The PDK used here is IHP SG13G2 with a modified .lib file: the timing, capacitance and power values were changed, while the .lef, .gds and wire RC files are unchanged. All results below are for the modified .lib, and differ from what the original PDK gives.

--- src/rtl/axis_pkg.sv ---
`default_nettype none
// ============================================================================
//  Module      : axis_pkg
//  Description : Shared constants for the AXI-Stream demux fabric.
//  Revision    : 1.0 - initial release
// ============================================================================
package axis_pkg;

    localparam logic [0:0] ST_IDLE     = 1'b0;
    localparam logic [0:0] ST_PKT      = 1'b1;

    localparam logic [0:0] DEST_0      = 1'b0;
    localparam logic [0:0] DEST_1      = 1'b1;

    localparam int         DATA_W_DFLT = 8;

endpackage : axis_pkg
`default_nettype wire

--- src/rtl/axis_reg_slice.sv ---
`default_nettype none
// ============================================================================
//  Module      : axis_reg_slice
//  Description : One-entry AXIS register carrying {data, last, dest}; drains
//                only through the sink selected by the stored destination.
//  Revision    : 1.0 - initial release
// ============================================================================
module axis_reg_slice
    import axis_pkg::*;
#(
    parameter int DATA_W = DATA_W_DFLT
) (
    input  logic              clk,
    input  logic              rst,
    input  logic [DATA_W-1:0] i_s_data,
    input  logic              i_s_last,
    input  logic              i_s_dest,
    input  logic              i_s_valid,
    output logic              o_s_ready,
    output logic [DATA_W-1:0] o_m_data,
    output logic              o_m_last,
    output logic              o_m_dest,
    output logic              o_m_full,
    input  logic              i_m_ready_0,
    input  logic              i_m_ready_1
);

    logic [DATA_W-1:0] r_data;
    logic              r_last;
    logic              r_dest;
    logic              r_full;

    logic              w_drain;
    logic              w_accept;

    // The idle sink's ready is masked out so it can never gate the input.
    assign w_drain   = r_full & ((r_dest == DEST_1) ? i_m_ready_1 : i_m_ready_0);
    assign o_s_ready = ~r_full | w_drain;
    assign w_accept  = i_s_valid & o_s_ready;

    always_ff @(posedge clk) begin
        if (rst) begin
            r_data <= '0;
            r_last <= 1'b0;
            r_dest <= DEST_0;
            r_full <= 1'b0;
        end else if (w_accept) begin
            r_data <= i_s_data;
            r_last <= i_s_last;
            r_dest <= i_s_dest;
            r_full <= 1'b1;
        end else if (w_drain) begin
            r_full <= 1'b0;
        end
    end

    assign o_m_data = r_data;
    assign o_m_last = r_last;
    assign o_m_dest = r_dest;
    assign o_m_full = r_full;

endmodule : axis_reg_slice
`default_nettype wire

--- src/rtl/axis_demux_2.sv ---
`default_nettype none
// ============================================================================
//  Module      : axis_demux_2
//  Description : 1:2 AXI-Stream demux, route locked per packet, 1-cycle latency.
//                Define AXIS_DEMUX_PKT_CNT_EN to add per-output packet counters.
//  Revision    : 1.0 - initial release
// ============================================================================
module axis_demux_2
    import axis_pkg::*;
#(
    parameter int DATA_W = DATA_W_DFLT
) (
    input  logic              ACLK,
    input  logic              ARESETn,
    input  logic              sel,
    input  logic [DATA_W-1:0] s_tdata,
    input  logic              s_tvalid,
    input  logic              s_tlast,
    output logic              s_tready,
    output logic [DATA_W-1:0] m0_tdata,
    output logic              m0_tvalid,
    output logic              m0_tlast,
    input  logic              m0_tready,
    output logic [DATA_W-1:0] m1_tdata,
    output logic              m1_tvalid,
    output logic              m1_tlast,
    input  logic              m1_tready
`ifdef AXIS_DEMUX_PKT_CNT_EN
    ,
    output logic [15:0]       pkt_cnt_0,
    output logic [15:0]       pkt_cnt_1
`endif
);

    logic [0:0]        r_state;
    logic              r_route_q;

    logic              w_rst;
    logic              w_route;
    logic              w_accept;
    logic [DATA_W-1:0] w_data;
    logic              w_last;
    logic              w_dest;
    logic              w_full;

    assign w_rst    = ~ARESETn;
    assign w_accept = s_tvalid & s_tready;
    // sel is live only for the first beat; afterwards the latched route rules.
    assign w_route  = (r_state == ST_IDLE) ? sel : r_route_q;

    always_ff @(posedge ACLK) begin
        if (!ARESETn) begin
            r_state   <= ST_IDLE;
            r_route_q <= DEST_0;
        end else if (w_accept) begin
            case (r_state)
                ST_IDLE: begin
                    if (!s_tlast) begin
                        r_state   <= ST_PKT;
                        r_route_q <= sel;
                    end
                end
                default: begin
                    if (s_tlast) begin
                        r_state <= ST_IDLE;
                    end
                end
            endcase
        end
    end

    axis_reg_slice #(
        .DATA_W      (DATA_W)
    ) u_reg_slice (
        .clk         (ACLK),
        .rst         (w_rst),
        .i_s_data    (s_tdata),
        .i_s_last    (s_tlast),
        .i_s_dest    (w_route),
        .i_s_valid   (s_tvalid),
        .o_s_ready   (s_tready),
        .o_m_data    (w_data),
        .o_m_last    (w_last),
        .o_m_dest    (w_dest),
        .o_m_full    (w_full),
        .i_m_ready_0 (m0_tready),
        .i_m_ready_1 (m1_tready)
    );

    assign m0_tvalid = w_full & (w_dest == DEST_0);
    assign m1_tvalid = w_full & (w_dest == DEST_1);
    assign m0_tdata  = w_data;
    assign m1_tdata  = w_data;
    assign m0_tlast  = w_last;
    assign m1_tlast  = w_last;

`ifdef AXIS_DEMUX_PKT_CNT_EN
    logic [15:0] r_pkt_cnt_0;
    logic [15:0] r_pkt_cnt_1;

    always_ff @(posedge ACLK) begin
        if (!ARESETn) begin
            r_pkt_cnt_0 <= '0;
            r_pkt_cnt_1 <= '0;
        end else begin
            if (m0_tvalid & m0_tready & m0_tlast) r_pkt_cnt_0 <= r_pkt_cnt_0 + 16'd1;
            if (m1_tvalid & m1_tready & m1_tlast) r_pkt_cnt_1 <= r_pkt_cnt_1 + 16'd1;
        end
    end

    assign pkt_cnt_0 = r_pkt_cnt_0;
    assign pkt_cnt_1 = r_pkt_cnt_1;
`endif

endmodule : axis_demux_2
`default_nettype wire

--- config.mk ---
export PLATFORM = ihp-sg13g2
export DESIGN_NAME = axis_demux_2
export DESIGN_NICKNAME = d
export VERILOG_FILES = /design/src/rtl/axis_pkg.sv /design/src/rtl/axis_reg_slice.sv /design/src/rtl/axis_demux_2.sv
export SDC_FILE = /design/constraint.sdc
export NUM_CORES = 1
export LEC_CHECK = 0
export ABC_AREA = 0
export BUFFER_PORTS_ARGS = -buffer_cell sg13g2_buf_2
export CELL_PAD_IN_SITES_DETAIL_PLACEMENT = 2
export CELL_PAD_IN_SITES_GLOBAL_PLACEMENT = 2
export CORE_AREA = 20 20 87 90
export CTS_BUF_LIST = sg13g2_buf_16
export DETAILED_ROUTE_END_ITERATION = 16
export DIE_AREA = 0 0 107 110
export GPL_ROUTABILITY_DRIVEN = 0
export LIB_FILES = /design/modified/sg13g2_stdcell_typ_1p20V_25C.lib
export PLACE_DENSITY = 0.82
export SYNTH_ARGS = -nofsm -noshare
export SYNTH_HDL_FRONTEND = slang
export SYNTH_SLANG_ARGS = --single-unit
--- constraint.sdc ---
create_clock -name ACLK -period 1.13 [get_ports ACLK]
set_clock_uncertainty 0.2 [all_clocks]
set_input_delay 0.339 -clock ACLK [delete_from_list [all_inputs] [get_ports ACLK]]
set_output_delay 0.339 -clock ACLK [all_outputs]
set_load 0.005 [all_outputs]
--- ihp-sg13g2_excerpts/config.mk ---
# Some lines of ihp-sg13g2/config.mk
# A value set with ?= is a default, which the design's own settings replace.
export DONT_USE_CELLS += \
sg13g2_lgcp_1 \
sg13g2_sighold \
sg13g2_slgcp_1 \
sg13g2_dfrbp_2
export IO_PLACER_V ?= Metal2
export IO_PLACER_H ?= Metal3
export MIN_ROUTING_LAYER    ?= Metal2
export MAX_ROUTING_LAYER    ?= Metal5
--- ihp-sg13g2_excerpts/tech.lef ---
# Some lines of ihp-sg13g2/lef/sg13g2_tech.lef
LAYER Metal2
  TYPE ROUTING ;
  DIRECTION VERTICAL ;
  PITCH 0.48 ;
  WIDTH 0.20 ;
END Metal2
LAYER Metal3
  TYPE ROUTING ;
  DIRECTION HORIZONTAL ;
  PITCH 0.42 ;
  WIDTH 0.20 ;
END Metal3
LAYER Metal4
  TYPE ROUTING ;
  DIRECTION VERTICAL ;
  PITCH 0.48 ;
  WIDTH 0.20 ;
END Metal4
LAYER Metal5
  TYPE ROUTING ;
  DIRECTION HORIZONTAL ;
  PITCH 0.42 ;
  WIDTH 0.20 ;
END Metal5
# Some lines of ihp-sg13g2/lef/sg13g2_stdcell.lef
SITE CoreSite
  CLASS CORE ;
  SIZE 0.48 BY 3.78 ;
END CoreSite
--- ihp-sg13g2_excerpts/setRC.tcl ---
# Some lines of ihp-sg13g2/setRC.tcl
# Resistance in kohm and capacitance in pF, per um of wire. Final timing uses extracted values instead.
set_layer_rc -layer Metal2 -resistance 2.53519E-03 -capacitance 1.69121E-04
set_layer_rc -layer Metal3 -resistance 1.54329E-03 -capacitance 1.82832E-04
set_layer_rc -layer Metal4 -resistance 6.31424E-04 -capacitance 1.66454E-04
set_layer_rc -layer Metal5 -resistance 6.84051E-04 -capacitance 8.57431E-05
set_wire_rc -signal -resistance 2.07259E-03 -capacitance 1.73072E-04
set_wire_rc -clock -resistance 2.48603E-03 -capacitance 1.44812E-04
--- ihp-sg13g2_excerpts/modified/cells.lib ---
/* modified .lib (not the original values) */
/* Excerpt of the modified library that the flow read. Cells: for some kinds of gate, the type with
   the most total area after synthesis of run 1. It also covers part of the worst setup path after
   layout of run 1. Some of that path's arcs have their delay table, with only the index points near
   the path's slews and loads. The other tables are samples, cut to their first index points.
   Everything else is left out. */
/* /design/modified/sg13g2_stdcell_typ_1p20V_25C.lib (modified) */
library (sg13g2_stdcell_typ_1p20V_25C) {
  delay_model : table_lookup;
  capacitive_load_unit (1,pf);
  leakage_power_unit : "1pW";
  time_unit : "1ns";
  voltage_unit : "1V";
  nom_voltage : 1.2;
  power_lut_template (POWER_7x7ds1) {
    variable_1 : input_transition_time;
    variable_2 : total_output_net_capacitance;
  }
  lu_table_template (TIMING_DELAY_7x7ds1) {
    variable_1 : input_net_transition;
    variable_2 : total_output_net_capacitance;
  }
  power_lut_template (passive_POWER_7x1ds1) {
    variable_1 : input_transition_time;
  }
  cell (sg13g2_and2_1) {
    area : 9.072;
    cell_leakage_power : 141.738;
    pin (X) {
      direction : "output";
      function : "(A*B)";
      timing () {
        related_pin : "A";
        timing_sense : positive_unate;
        timing_type : combinational;
        cell_rise (TIMING_DELAY_7x7ds1) {
          index_1 ("0.0186, 0.0966, 0.174");
          index_2 ("0.001, 0.0234");
          values ( \
            "0.0490601, 0.0999607", \
            "0.0728805, 0.124501", \
            "0.0885121, 0.140744" \
          );
        }
      }
    }
    pin (A) {
      direction : "input";
      capacitance : 0.0033816;
    }
    pin (B) {
      direction : "input";
      capacitance : 0.00337304;
    }
  }
  cell (sg13g2_buf_1) {
    area : 7.2576;
    cell_leakage_power : 70.6029;
    pin (X) {
      direction : "output";
      function : "A";
    }
    pin (A) {
      direction : "input";
      capacitance : 0.00212759;
    }
  }
  cell (sg13g2_buf_2) {
    area : 9.072;
    pin (X) {
      direction : "output";
      function : "A";
      timing () {
        related_pin : "A";
        timing_sense : positive_unate;
        timing_type : combinational;
        cell_fall (TIMING_DELAY_7x7ds1) {
          index_1 ("0.0186, 0.0966, 0.174");
          index_2 ("0.001, 0.0468");
          values ( \
            "0.0329658, 0.0661867", \
            "0.0525575, 0.0864805", \
            "0.0654383, 0.10039" \
          );
        }
      }
    }
    pin (A) {
      direction : "input";
      capacitance : 0.0024621;
    }
  }
  cell (sg13g2_dfrbpq_1) {
    area : 48.9888;
    cell_leakage_power : 510.516;
    pin (Q) {
      direction : "output";
      function : "IQ";
      timing () {
        related_pin : "CLK";
        timing_sense : non_unate;
        timing_type : rising_edge;
        cell_rise (TIMING_DELAY_7x7ds1) {
          index_1 ("0.0186, 0.0966, 0.174");
          index_2 ("0.001, 0.0234");
          values ( \
            "0.107855, 0.152874", \
            "0.133779, 0.179194", \
            "0.151491, 0.196822" \
          );
        }
      }
    }
    pin (CLK) {
      direction : "input";
      capacitance : 0.00382216;
      internal_power () {
        rise_power (passive_POWER_7x1ds1) {
          index_1 ("0.0186, 0.0966, 0.174");
          values ( \
            "0.0104945, 0.0101275, 0.0101526" \
          );
        }
      }
    }
    pin (D) {
      direction : "input";
      capacitance : 0.00195908;
    }
    pin (RESET_B) {
      direction : "input";
      capacitance : 0.00701959;
    }
    ff (IQ,IQN) {
      clear : "RESET_B'";
      clocked_on : "CLK";
      next_state : "D";
    }
  }
  cell (sg13g2_inv_1) {
    area : 5.4432;
    cell_leakage_power : 58.593;
    pin (Y) {
      direction : "output";
      function : "!(A)";
      timing () {
        related_pin : "A";
        timing_sense : negative_unate;
        timing_type : combinational;
        cell_fall (TIMING_DELAY_7x7ds1) {
          index_1 ("0.0186, 0.0966");
          index_2 ("0.001, 0.0234");
          values ( \
            "0.0165036, 0.059883", \
            "0.0329379, 0.0978155" \
          );
        }
      }
    }
    pin (A) {
      direction : "input";
      capacitance : 0.0030395;
    }
  }
  cell (sg13g2_mux2_1) {
    area : 18.144;
    cell_leakage_power : 275.9;
    pin (X) {
      direction : "output";
      function : "(!S*A0)+(S*A1)";
      timing () {
        related_pin : "A0";
        timing_sense : positive_unate;
        timing_type : combinational;
        cell_fall (TIMING_DELAY_7x7ds1) {
          index_1 ("0.0186, 0.0966");
          index_2 ("0.001, 0.0234");
          values ( \
            "0.0563675, 0.0995373", \
            "0.0746941, 0.118496" \
          );
        }
      }
    }
    pin (A0) {
      direction : "input";
      capacitance : 0.00322544;
    }
    pin (A1) {
      direction : "input";
      capacitance : 0.00334615;
    }
    pin (S) {
      direction : "input";
      capacitance : 0.00585836;
    }
  }
  cell (sg13g2_nand3_1) {
    area : 9.072;
    cell_leakage_power : 78.4663;
    pin (Y) {
      direction : "output";
      function : "!(A*B*C)";
      timing () {
        related_pin : "A";
        timing_sense : negative_unate;
        timing_type : combinational;
        cell_rise (TIMING_DELAY_7x7ds1) {
          index_1 ("0.0186, 0.0966");
          index_2 ("0.001, 0.0234, 0.039");
          values ( \
            "0.0212634, 0.0741914, 0.11008", \
            "0.0409142, 0.109865, 0.146908" \
          );
        }
      }
      internal_power () {
        related_pin : "C";
        rise_power (POWER_7x7ds1) {
          index_1 ("0.0186, 0.0966, 0.174");
          index_2 ("0.001, 0.0234, 0.039");
          values ( \
            "0.00346927, 0.00348685, 0.00342842", \
            "0.00315609, 0.00332946, 0.00332091", \
            "0.00324443, 0.00324626, 0.00329315" \
          );
        }
      }
    }
    pin (A) {
      direction : "input";
      capacitance : 0.0037437;
    }
    pin (B) {
      direction : "input";
      capacitance : 0.00391234;
    }
    pin (C) {
      direction : "input";
      capacitance : 0.00387292;
    }
  }
  cell (sg13g2_nor2_1) {
    area : 7.2576;
    cell_leakage_power : 67.168;
    pin (Y) {
      direction : "output";
      function : "!(A+B)";
    }
    pin (A) {
      direction : "input";
      capacitance : 0.00322312;
    }
    pin (B) {
      direction : "input";
      capacitance : 0.0030942;
    }
  }
  cell (sg13g2_nor2_2) {
    area : 10.8864;
    pin (Y) {
      direction : "output";
      function : "!(A+B)";
      timing () {
        related_pin : "A";
        timing_sense : negative_unate;
        timing_type : combinational;
        cell_rise (TIMING_DELAY_7x7ds1) {
          index_1 ("0.0186, 0.0966, 0.174");
          index_2 ("0.001, 0.0234, 0.039");
          values ( \
            "0.0346672, 0.0934586, 0.133373", \
            "0.0552007, 0.12047, 0.161085", \
            "0.0656396, 0.141442, 0.184426" \
          );
        }
      }
    }
    pin (A) {
      direction : "input";
      capacitance : 0.00615152;
    }
    pin (B) {
      direction : "input";
      capacitance : 0.00594058;
    }
  }
  cell (sg13g2_o21ai_1) {
    area : 9.072;
    cell_leakage_power : 106.378;
    pin (Y) {
      direction : "output";
      function : "!((A1+A2)*B1)";
      timing () {
        related_pin : "A1";
        timing_sense : negative_unate;
        timing_type : combinational;
        cell_rise (TIMING_DELAY_7x7ds1) {
          index_1 ("0.0186, 0.0966, 0.174");
          index_2 ("0.001, 0.0234, 0.039");
          values ( \
            "0.0574837, 0.192319, 0.284646", \
            "0.0819995, 0.220188, 0.312758", \
            "0.0979402, 0.244038, 0.336947" \
          );
        }
      }
      internal_power () {
        related_pin : "B1";
        rise_power (POWER_7x7ds1) {
          index_1 ("0.0186, 0.0966, 0.174");
          index_2 ("0.001, 0.0234");
          values ( \
            "0.0021922, 0.00285698", \
            "0.00199367, 0.00255146", \
            "0.00218561, 0.00236421" \
          );
        }
      }
    }
    pin (A1) {
      direction : "input";
      capacitance : 0.00384357;
    }
    pin (A2) {
      direction : "input";
      capacitance : 0.00380828;
    }
    pin (B1) {
      direction : "input";
      capacitance : 0.00365898;
    }
  }
  cell (sg13g2_tiehi) {
    area : 7.2576;
    cell_leakage_power : 55.7435;
    pin (L_HI) {
      direction : "output";
      function : "1";
    }
  }
}
The following results are with the modified .lib, not the original.
Cells and area after synthesis of run 1, for the excerpt's cell types
{"cell": "dfrbpq_1", "n": 13, "area_um2": 636.9}
{"cell": "o21ai_1", "n": 13, "area_um2": 117.9}
{"cell": "nand3_1", "n": 11, "area_um2": 99.8}
{"cell": "buf_1", "n": 12, "area_um2": 87.1}
{"cell": "mux2_1", "n": 3, "area_um2": 54.4}
{"cell": "and2_1", "n": 3, "area_um2": 27.2}
{"cell": "buf_2", "n": 2, "area_um2": 18.1}
{"cell": "inv_1", "n": 3, "area_um2": 16.3}
{"cell": "nor2_1", "n": 2, "area_um2": 14.5}
{"cell": "tiehi", "n": 1, "area_um2": 7.3}
{"cell": "types not in the excerpt (3)", "n": 12, "area_um2": 90.7}
{"cell": "total", "n": 75, "area_um2": 1170.3}

Slew, load and delay along the final worst setup path of run 1
With extracted wires. A load is pins plus wire; the timer also models wire resistance, so a delay can differ from the table's value at that load.
{"block": "layout_path_start", "path_type": "input-to-output", "input_arrival_ns": 0.3390}
{"cell": "buf_8", "pins": "A to X", "edges": "fall to fall", "wire_delay_in_ns": 0.0003, "input_slew_ns": 0.0006, "fanout": 1, "load_pF": 0.0092, "arc_delay_ns": 0.0309, "t_out_ns": 0.3702}
{"cell": "mux2_1", "pins": "A0 to X", "edges": "fall to fall", "wire_delay_in_ns": 0.0002, "input_slew_ns": 0.0100, "fanout": 2, "load_pF": 0.0126, "arc_delay_ns": 0.0766, "t_out_ns": 0.4470}
{"cell": "nor2_2", "pins": "A to Y", "edges": "fall to rise", "wire_delay_in_ns": 0.0002, "input_slew_ns": 0.0358, "fanout": 2, "load_pF": 0.0064, "arc_delay_ns": 0.0536, "t_out_ns": 0.5008}
{"cell": "inv_1", "pins": "A to Y", "edges": "rise to fall", "wire_delay_in_ns": 0.0001, "input_slew_ns": 0.0425, "fanout": 1, "load_pF": 0.0056, "arc_delay_ns": 0.0318, "t_out_ns": 0.5326}
{"cell": "buf_2", "pins": "A to X", "edges": "fall to fall", "wire_delay_in_ns": 0.0000, "input_slew_ns": 0.0225, "fanout": 1, "load_pF": 0.0083, "arc_delay_ns": 0.0392, "t_out_ns": 0.5719}
{"block": "layout_path_end", "arrival_time_ns": 0.5720, "required_time_ns": 0.5910, "setup_slack_ns": 0.0190}

The following results are with the modified .lib, not the original.
==> results of run 1 <==
path summary, 6_finish.rpt:
check | cells after the start | endpoint | from
max reg2reg | 7 | r_state | u_reg_slice.o_m_dest
min reg2reg | 2 | u_reg_slice.o_m_data[5] | u_reg_slice.o_m_data[5]
max | 5 | s_tready | m0_tready
min | 2 | u_reg_slice.o_m_data[5] | u_reg_slice.o_m_data[5]
registers in the layout, summed over array words and instances, names as in the netlist:
signal / flops
r_state: 1
u_reg_slice.o_m_last: 1
r_route_q: 1
u_reg_slice.o_m_data: 8
u_reg_slice.o_m_dest: 1
u_reg_slice.o_m_full: 1
cells in the final DEF (no fill, tap or decap), types with 2 or more instances in the layout:
cell,instances
buf_2,36
inv_1,4
o21ai_1,13
mux2_1,3
nand2_1,10
dfrbpq_1,13
nand3_1,11
buf_16,3
and2_1,3
buf_8,2
tiehi,13
buf_1,8
through the flow:
step,total power [µW],cells,cell area (µm²)
6_report,1450,123,1730
3_5_place_dp,787,117,1550
3_3_place_gp,781,117,1550
4_1_cts,1450,121,1700
5_1_grt,1490,123,1730
2_1_floorplan,710,87,1260
cell usage after synthesis:
library cell  instances  share of area, %
nor3_1                1              0.78
tiehi                 1              0.62
buf_1                12               7.4
buf_2                 2               1.6
nor2_1                2               1.2
nand2b_1              1              0.78
nand3_1              11               8.5
mux2_1                3               4.7
inv_1                 3               1.4
dfrbpq_1             13                54
nand2_1              10               6.2
o21ai_1              13                10
and2_1                3               2.3
report_power, final:
part	switching (µW)	total (µW)	internal, µW
logic	64.1	148	84.3
clock network	155	658	503
registers	13.2	640	627
total	232	1450	1210
metal layers:
metal   GRT usage [%]  share of wire [%]  vias to the layer above
Metal1              -                  -                      332
Metal2           10.6                 62                      255
Metal3           5.25                 38                        0
Metal4              0                  0                        0
Metal5              0                  0                        -
final cells by class:
type                       instances  area (µm²)  area share [%]
clock buffer                       3         136            7.87
clock inverter                     1        5.44           0.315
inverter                           3        16.3           0.944
multi-input combinational         44         408            23.6
sequential                        13         637            36.8
tie                               13        94.3            5.46
timing repair buffer              46         432            25.0
critical path: stages:
cell    delay (ns)
buf_8         0.03
mux2_1        0.08
nor2_2        0.05
inv_1         0.03
buf_2         0.04
logic make-up (layout without fill, tap and decap cells):
logic type,after synthesis,after routing
simple gates,28,28
buf+inv,17,53
compound gates,13,13
flops,13,13
mux,3,3
other cells,1,13
what timing repair did:
action / CTS / global route
endpoints found under the setup margin: 1 / 1
setup buffers: 0 / 2
gates cloned: 0 / 0
gates resized for setup: 1 / 1
pin swaps: 0 / 1
hold buffers: 0 / 0
==> flow_summary.json, run 1 <==
{
  "utilization_pct": 40.3,
  "grt_pass1_wl_mm": 4.66,
  "ys_ff_latch": 13,
  "drtIter0Drc": 19,
  "place_ws_ns": -0.0180,
  "diodes": 0,
  "finalCriticalPeriod_ns": 1.11,
  "grt_max_degree": 9,
  "setup_viol": 0,
  "crit_fanout": 2,
  "synth_compound_area_share_pct": 10.1,
  "num_rows": 17,
  "fp.dieArea_um2": 11800,
  "peakVddDrop_mv": 16.3,
  "maxSlewViolCount": 0,
  "wl_metal2_mm": 1.87,
  "metal3_length_mm": 1.16,
  "fin_crit_sh_pct": 98.3,
  "drt-total-wl_mm": 3.03,
  "ys_seq_area_share_pct": 54.4,
  "antenna_found_initial": 0,
  "fin_hold_ws_ns": 0.0152,
  "hpwl_mm": 2.54,
  "relSlewSlack_pct": 95.6,
  "drc_errors": 0,
  "ys_warn_count": 1,
  "cts_tree": "done",
  "worst_pin_slew_ns": 0.111,
  "htree_levels": 1,
  "r2r_slack_ns": 0.19,
  "grt_pass1_vias": 686,
  "p_per_area_nw_per_um2": 836,
  "crit_required_ns": 0.59,
  "gr-total-overflow": 0,
  "wire_per_inst_um": 24.6,
  "synthXorXnorAreaFrac_pct": 0,
  "cts_buffer_depth": 2,
  "run_status": "finished clean",
  "finalSetupTns_ns": 0,
  "start_kind": "primary input",
  "insertion_delay_ns": 0.06,
  "synth_area_um2": 1170,
  "clockRootBuffer": "buf_16",
  "synth_comb_area_leader": "simple AND/OR/NAND/NOR gates",
  "fmax_ghz": 0.900,
  "yosys.area_share.simple_pct": 19.8,
  "ant_nets": 0,
  "synth_mux_area_share_pct": 4.65,
  "max-cap-violations": 0,
  "wl_metal4_um": 0,
  "finalNetCount": 139,
  "initial_core_util_pct": 27.3,
  "endpoint_kind": "primary output",
  "fin_ws_ns": 0.0190,
  "hold_class": "reg2reg",
  "avgViaCountPerCell": 4.77,
  "fp.dieH_um": 110,
  "num-fill-cells": 300,
  "path_class": "in2out",
  "drv_fanout": 0,
  "avgSynthCellArea_um2": 15.6,
  "synth_cells": 75,
  "taps": 0,
  "synth_cell_type_count": 13,
  "dr.pass1.iters": 4,
  "clkTransAtPathRegs_ns": 0.01,
  "worstPathArrival_ns": 0.57,
  "grtUsageTotal_pct": 3.82,
  "area_delta_synth_final_pct": 47.8,
  "die_w_um": 107,
  "vias": 587,
  "pin_count": 36,
  "hold_violations": 0,
  "drive_gt1_share_pct": 34.1,
  "core-area_um2": 4290,
  "port-buffer-count": 35,
  "cts.sinks": 13,
  "cts_buffers": 3,
  "p_leak_uw": 0.156
}
No activity file was read; power rests on OpenSTA's default activity.
==> run 2, diff against run 1 <==
--- a/config.mk
+++ b/config.mk
@@ -9,13 +9,13 @@
 export BUFFER_PORTS_ARGS = -buffer_cell sg13g2_buf_2
 export CELL_PAD_IN_SITES_DETAIL_PLACEMENT = 2
 export CELL_PAD_IN_SITES_GLOBAL_PLACEMENT = 2
-export CORE_AREA = 20 20 87 90
+export CORE_AREA = 20 20 85 88
 export CTS_BUF_LIST = sg13g2_buf_16
 export DETAILED_ROUTE_END_ITERATION = 16
-export DIE_AREA = 0 0 107 110
+export DIE_AREA = 0 0 105 108
 export GPL_ROUTABILITY_DRIVEN = 0
 export LIB_FILES = /design/modified/sg13g2_stdcell_typ_1p20V_25C.lib
-export PLACE_DENSITY = 0.82
+export PLACE_DENSITY = 0.86
 export SYNTH_ARGS = -nofsm -noshare
 export SYNTH_HDL_FRONTEND = slang
 export SYNTH_SLANG_ARGS = --single-unit
==> constraint.sdc (replaced) <==
create_clock -name ACLK -period 1.3 [get_ports ACLK]
set_clock_uncertainty 0.2 [all_clocks]
set_input_delay 0.39 -clock ACLK [delete_from_list [all_inputs] [get_ports ACLK]]
set_output_delay 0.39 -clock ACLK [all_outputs]
set_load 0.005 [all_outputs]
The following results are with the modified .lib, not the original.
==> run 2 against run 1 <==
Net effect: hold slack better by 0.00064 ns; flip-flop and latch count unchanged; critical path depth unchanged; count of clock-buffer cells in the layout is the same; sequential power fell by 13%; wire length decreased by 2.8%; cell count down 2.4%; die area is 3.7% lower; worst setup slack better by 0.041 ns; via count decreased by 0.85%; sequential share of layout area up 1.1 points; largest power group unchanged; non-clock buffer count decreased by 3.
==> flow_summary.json, run 2 (same netlist as run 1, synthesis figures left out) <==
{
  "layout_common_cells": "buf_2 (36), o21ai_1 (13), dfrbpq_1 (13), tiehi (13), nand3_1 (11)",
  "diodes": 0,
  "cts_buffer_depth": 2,
  "peakVddDrop_mv": 5.38,
  "hold_class": "reg2reg",
  "vias": 582,
  "drc_errors": 0,
  "port-buffer-count": 35,
  "clkTransAtPathRegs_ns": 0.01,
  "power_uw": 1250,
  "drv_fanout": 0,
  "hpwl_mm": 2.44,
  "grtUsageTotal_pct": 3.77,
  "fp.dieArea_um2": 11300,
  "reg2regPathDepth": 6,
  "drtIter0Drc": 13,
  "crit_required_ns": 0.71,
  "p_sw_uw": 202,
  "insertion_delay_ns": 0.06,
  "final_common_cell": "buf_2",
  "run_status": "finished clean",
  "drt-total-wl_mm": 2.94,
  "maxSlewViolCount": 0,
  "path_class": "in2out",
  "grt_max_degree": 9,
  "dr.pass1.iters": 2,
  "cp_num_buf_inv": 3,
  "critPathMaxStageDelay_ns": 0.08,
  "antenna_found_initial": 0,
  "core-area_um2": 4160,
  "grt_pass1_vias": 650,
  "avgViaCountPerCell": 4.85,
  "cts_tree": "done",
  "finalCriticalPeriod_ns": 1.24,
  "ant_nets": 0,
  "finalSetupTns_ns": 0,
  "cpMaxStageDelayCell": "nor2_1",
  "htree_levels": 1,
  "fin_hold_ws_ns": 0.0158,
  "p_clk_share_pct": 45.9,
  "crit_path_frequent_cell": "buf_2",
  "startpoint": "m0_tready",
  "area_delta_synth_final_pct": 43.4,
  "ctsHoldBuffers": 0,
  "gr-total-overflow": 0,
  "setup_viol": 0,
  "postPlaceCellArea_um2": 1540,
  "cts_resized": 0,
  "relSlewSlack_pct": 95.8,
  "fin_crit_sh_pct": 95.4,
  "p_per_area_nw_per_um2": 744,
  "fmax_ghz": 0.806,
  "initial_core_util_pct": 28.1,
  "max-cap-violations": 0,
  "r2r-start": "u_reg_slice.o_m_dest",
  "min_to": "u_reg_slice.o_m_data[1]",
  "fin_area_um2": 1680,
  "r2r_slack_ns": 0.39,
  "cts_setup_buffers": 0,
  "worst_pin_slew_ns": 0.105,
  "die_w_um": 105,
  "finalNetCount": 136,
  "rsz0062_at_grt": "false",
  "drive_gt1_share_pct": 33.3,
  "hold_depth": 2,
  "worstPathArrival_ns": 0.65,
  "num_rows": 17,
  "switching_share_pct": 16.1,
  "cp_cell_sequence": "buf_2 -> mux2_1 -> nor2_1 -> inv_1 -> buf_2",
  "path_delay_family": "buffers and inverters",
  "fp.dieH_um": 108,
  "endpoint_kind": "primary output",
  "p_leak_uw": 0.149,
  "largest_reg_flops": 8,
  "min_from": "u_reg_slice.o_m_data[1]",
  "rr_endpoint": "u_reg_slice.o_m_data[0]",
  "utilization_pct": 40.3,
  "grt_pass1_wl_mm": 4.48,
  "p_int_uw": 1050,
  "crit_fanout": 2,
  "cts_buffers": 3,
  "pwr-share-seq_pct": 44.6,
  "clockRootBuffer": "buf_16",
  "cts.sinks": 13,
  "pin_count": 36,
  "wire_per_inst_um": 24.5,
  "combPwrFrac_pct": 9.6,
  "hold_violations": 0,
  "taps": 0,
  "start_kind": "primary input"
}
-- run 2: changes by cell type in the layout (fill, tap and decap cells not counted) --
cell | before | now
nor2_2 | 1 | 0
buf_1 | 8 | 6
nor2_1 | 1 | 2
buf_4 | 0 | 1
buf_8 | 2 | 0
-- run 2: power by group through the flow --
stage	Sequential [µW]	Clock, µW	Combinational [µW]
2_1_floorplan	556	0	61.0
3_3_place_gp	557	0	117
3_5_place_dp	559	0	120
4_1_cts	557	582	121
5_1_grt	559	595	131
6_report	556	573	119
-- run 2: metal layers --
metal / share of wire (%) / routed length, µm / vias up / global-route usage (%)
Metal1: - / - / 325 / -
Metal2: 61 / 1790 / 257 / 10.3
Metal3: 39 / 1150 / 0 / 5.34
Metal4: 0 / 0 / 0 / 0
Metal5: 0 / 0 / - / 0
-- run 2: worst max-delay path by stage --
stage	endpoint	slack (ns)	depth (start not counted)
4_1_cts	s_tready	0.06	5
5_1_grt	s_tready	0.03	5
3_5_place_dp	s_tready	0.06	5
6_report	s_tready	0.06	5
3_3_place_gp	s_tready	0.08	5
2_1_floorplan	s_tready	0.15	3
-- run 2: through the flow --
step	setup WS (ns)	std cells
floorplan	0.155	87
global placement	0.0831	116
detailed placement	0.0631	116
CTS	0.0605	120
global route	0.0299	120
finish	0.0597	120
-- run 2: layout make-up --
class,instances,area [µm²]
Multi-Input combinational cell,44,405
Clock inverter,1,5.44
Clock buffer,3,136
Timing Repair Buffer,43,385
Tie cell,13,94.3
Inverter,3,16.3
Sequential cell,13,637
Fill cell,299,2490
-- run 2: worst min-delay path, delay by kind of cell, from the launching register on --
| kind | cells | cell delay (ns) |
|---|---|---|
| AO/OA/AOI/OAI | 1 | 0.04 |
| AND/OR/NAND/NOR | 1 | 0.03 |
| flip-flops | 1 | 0.12 |
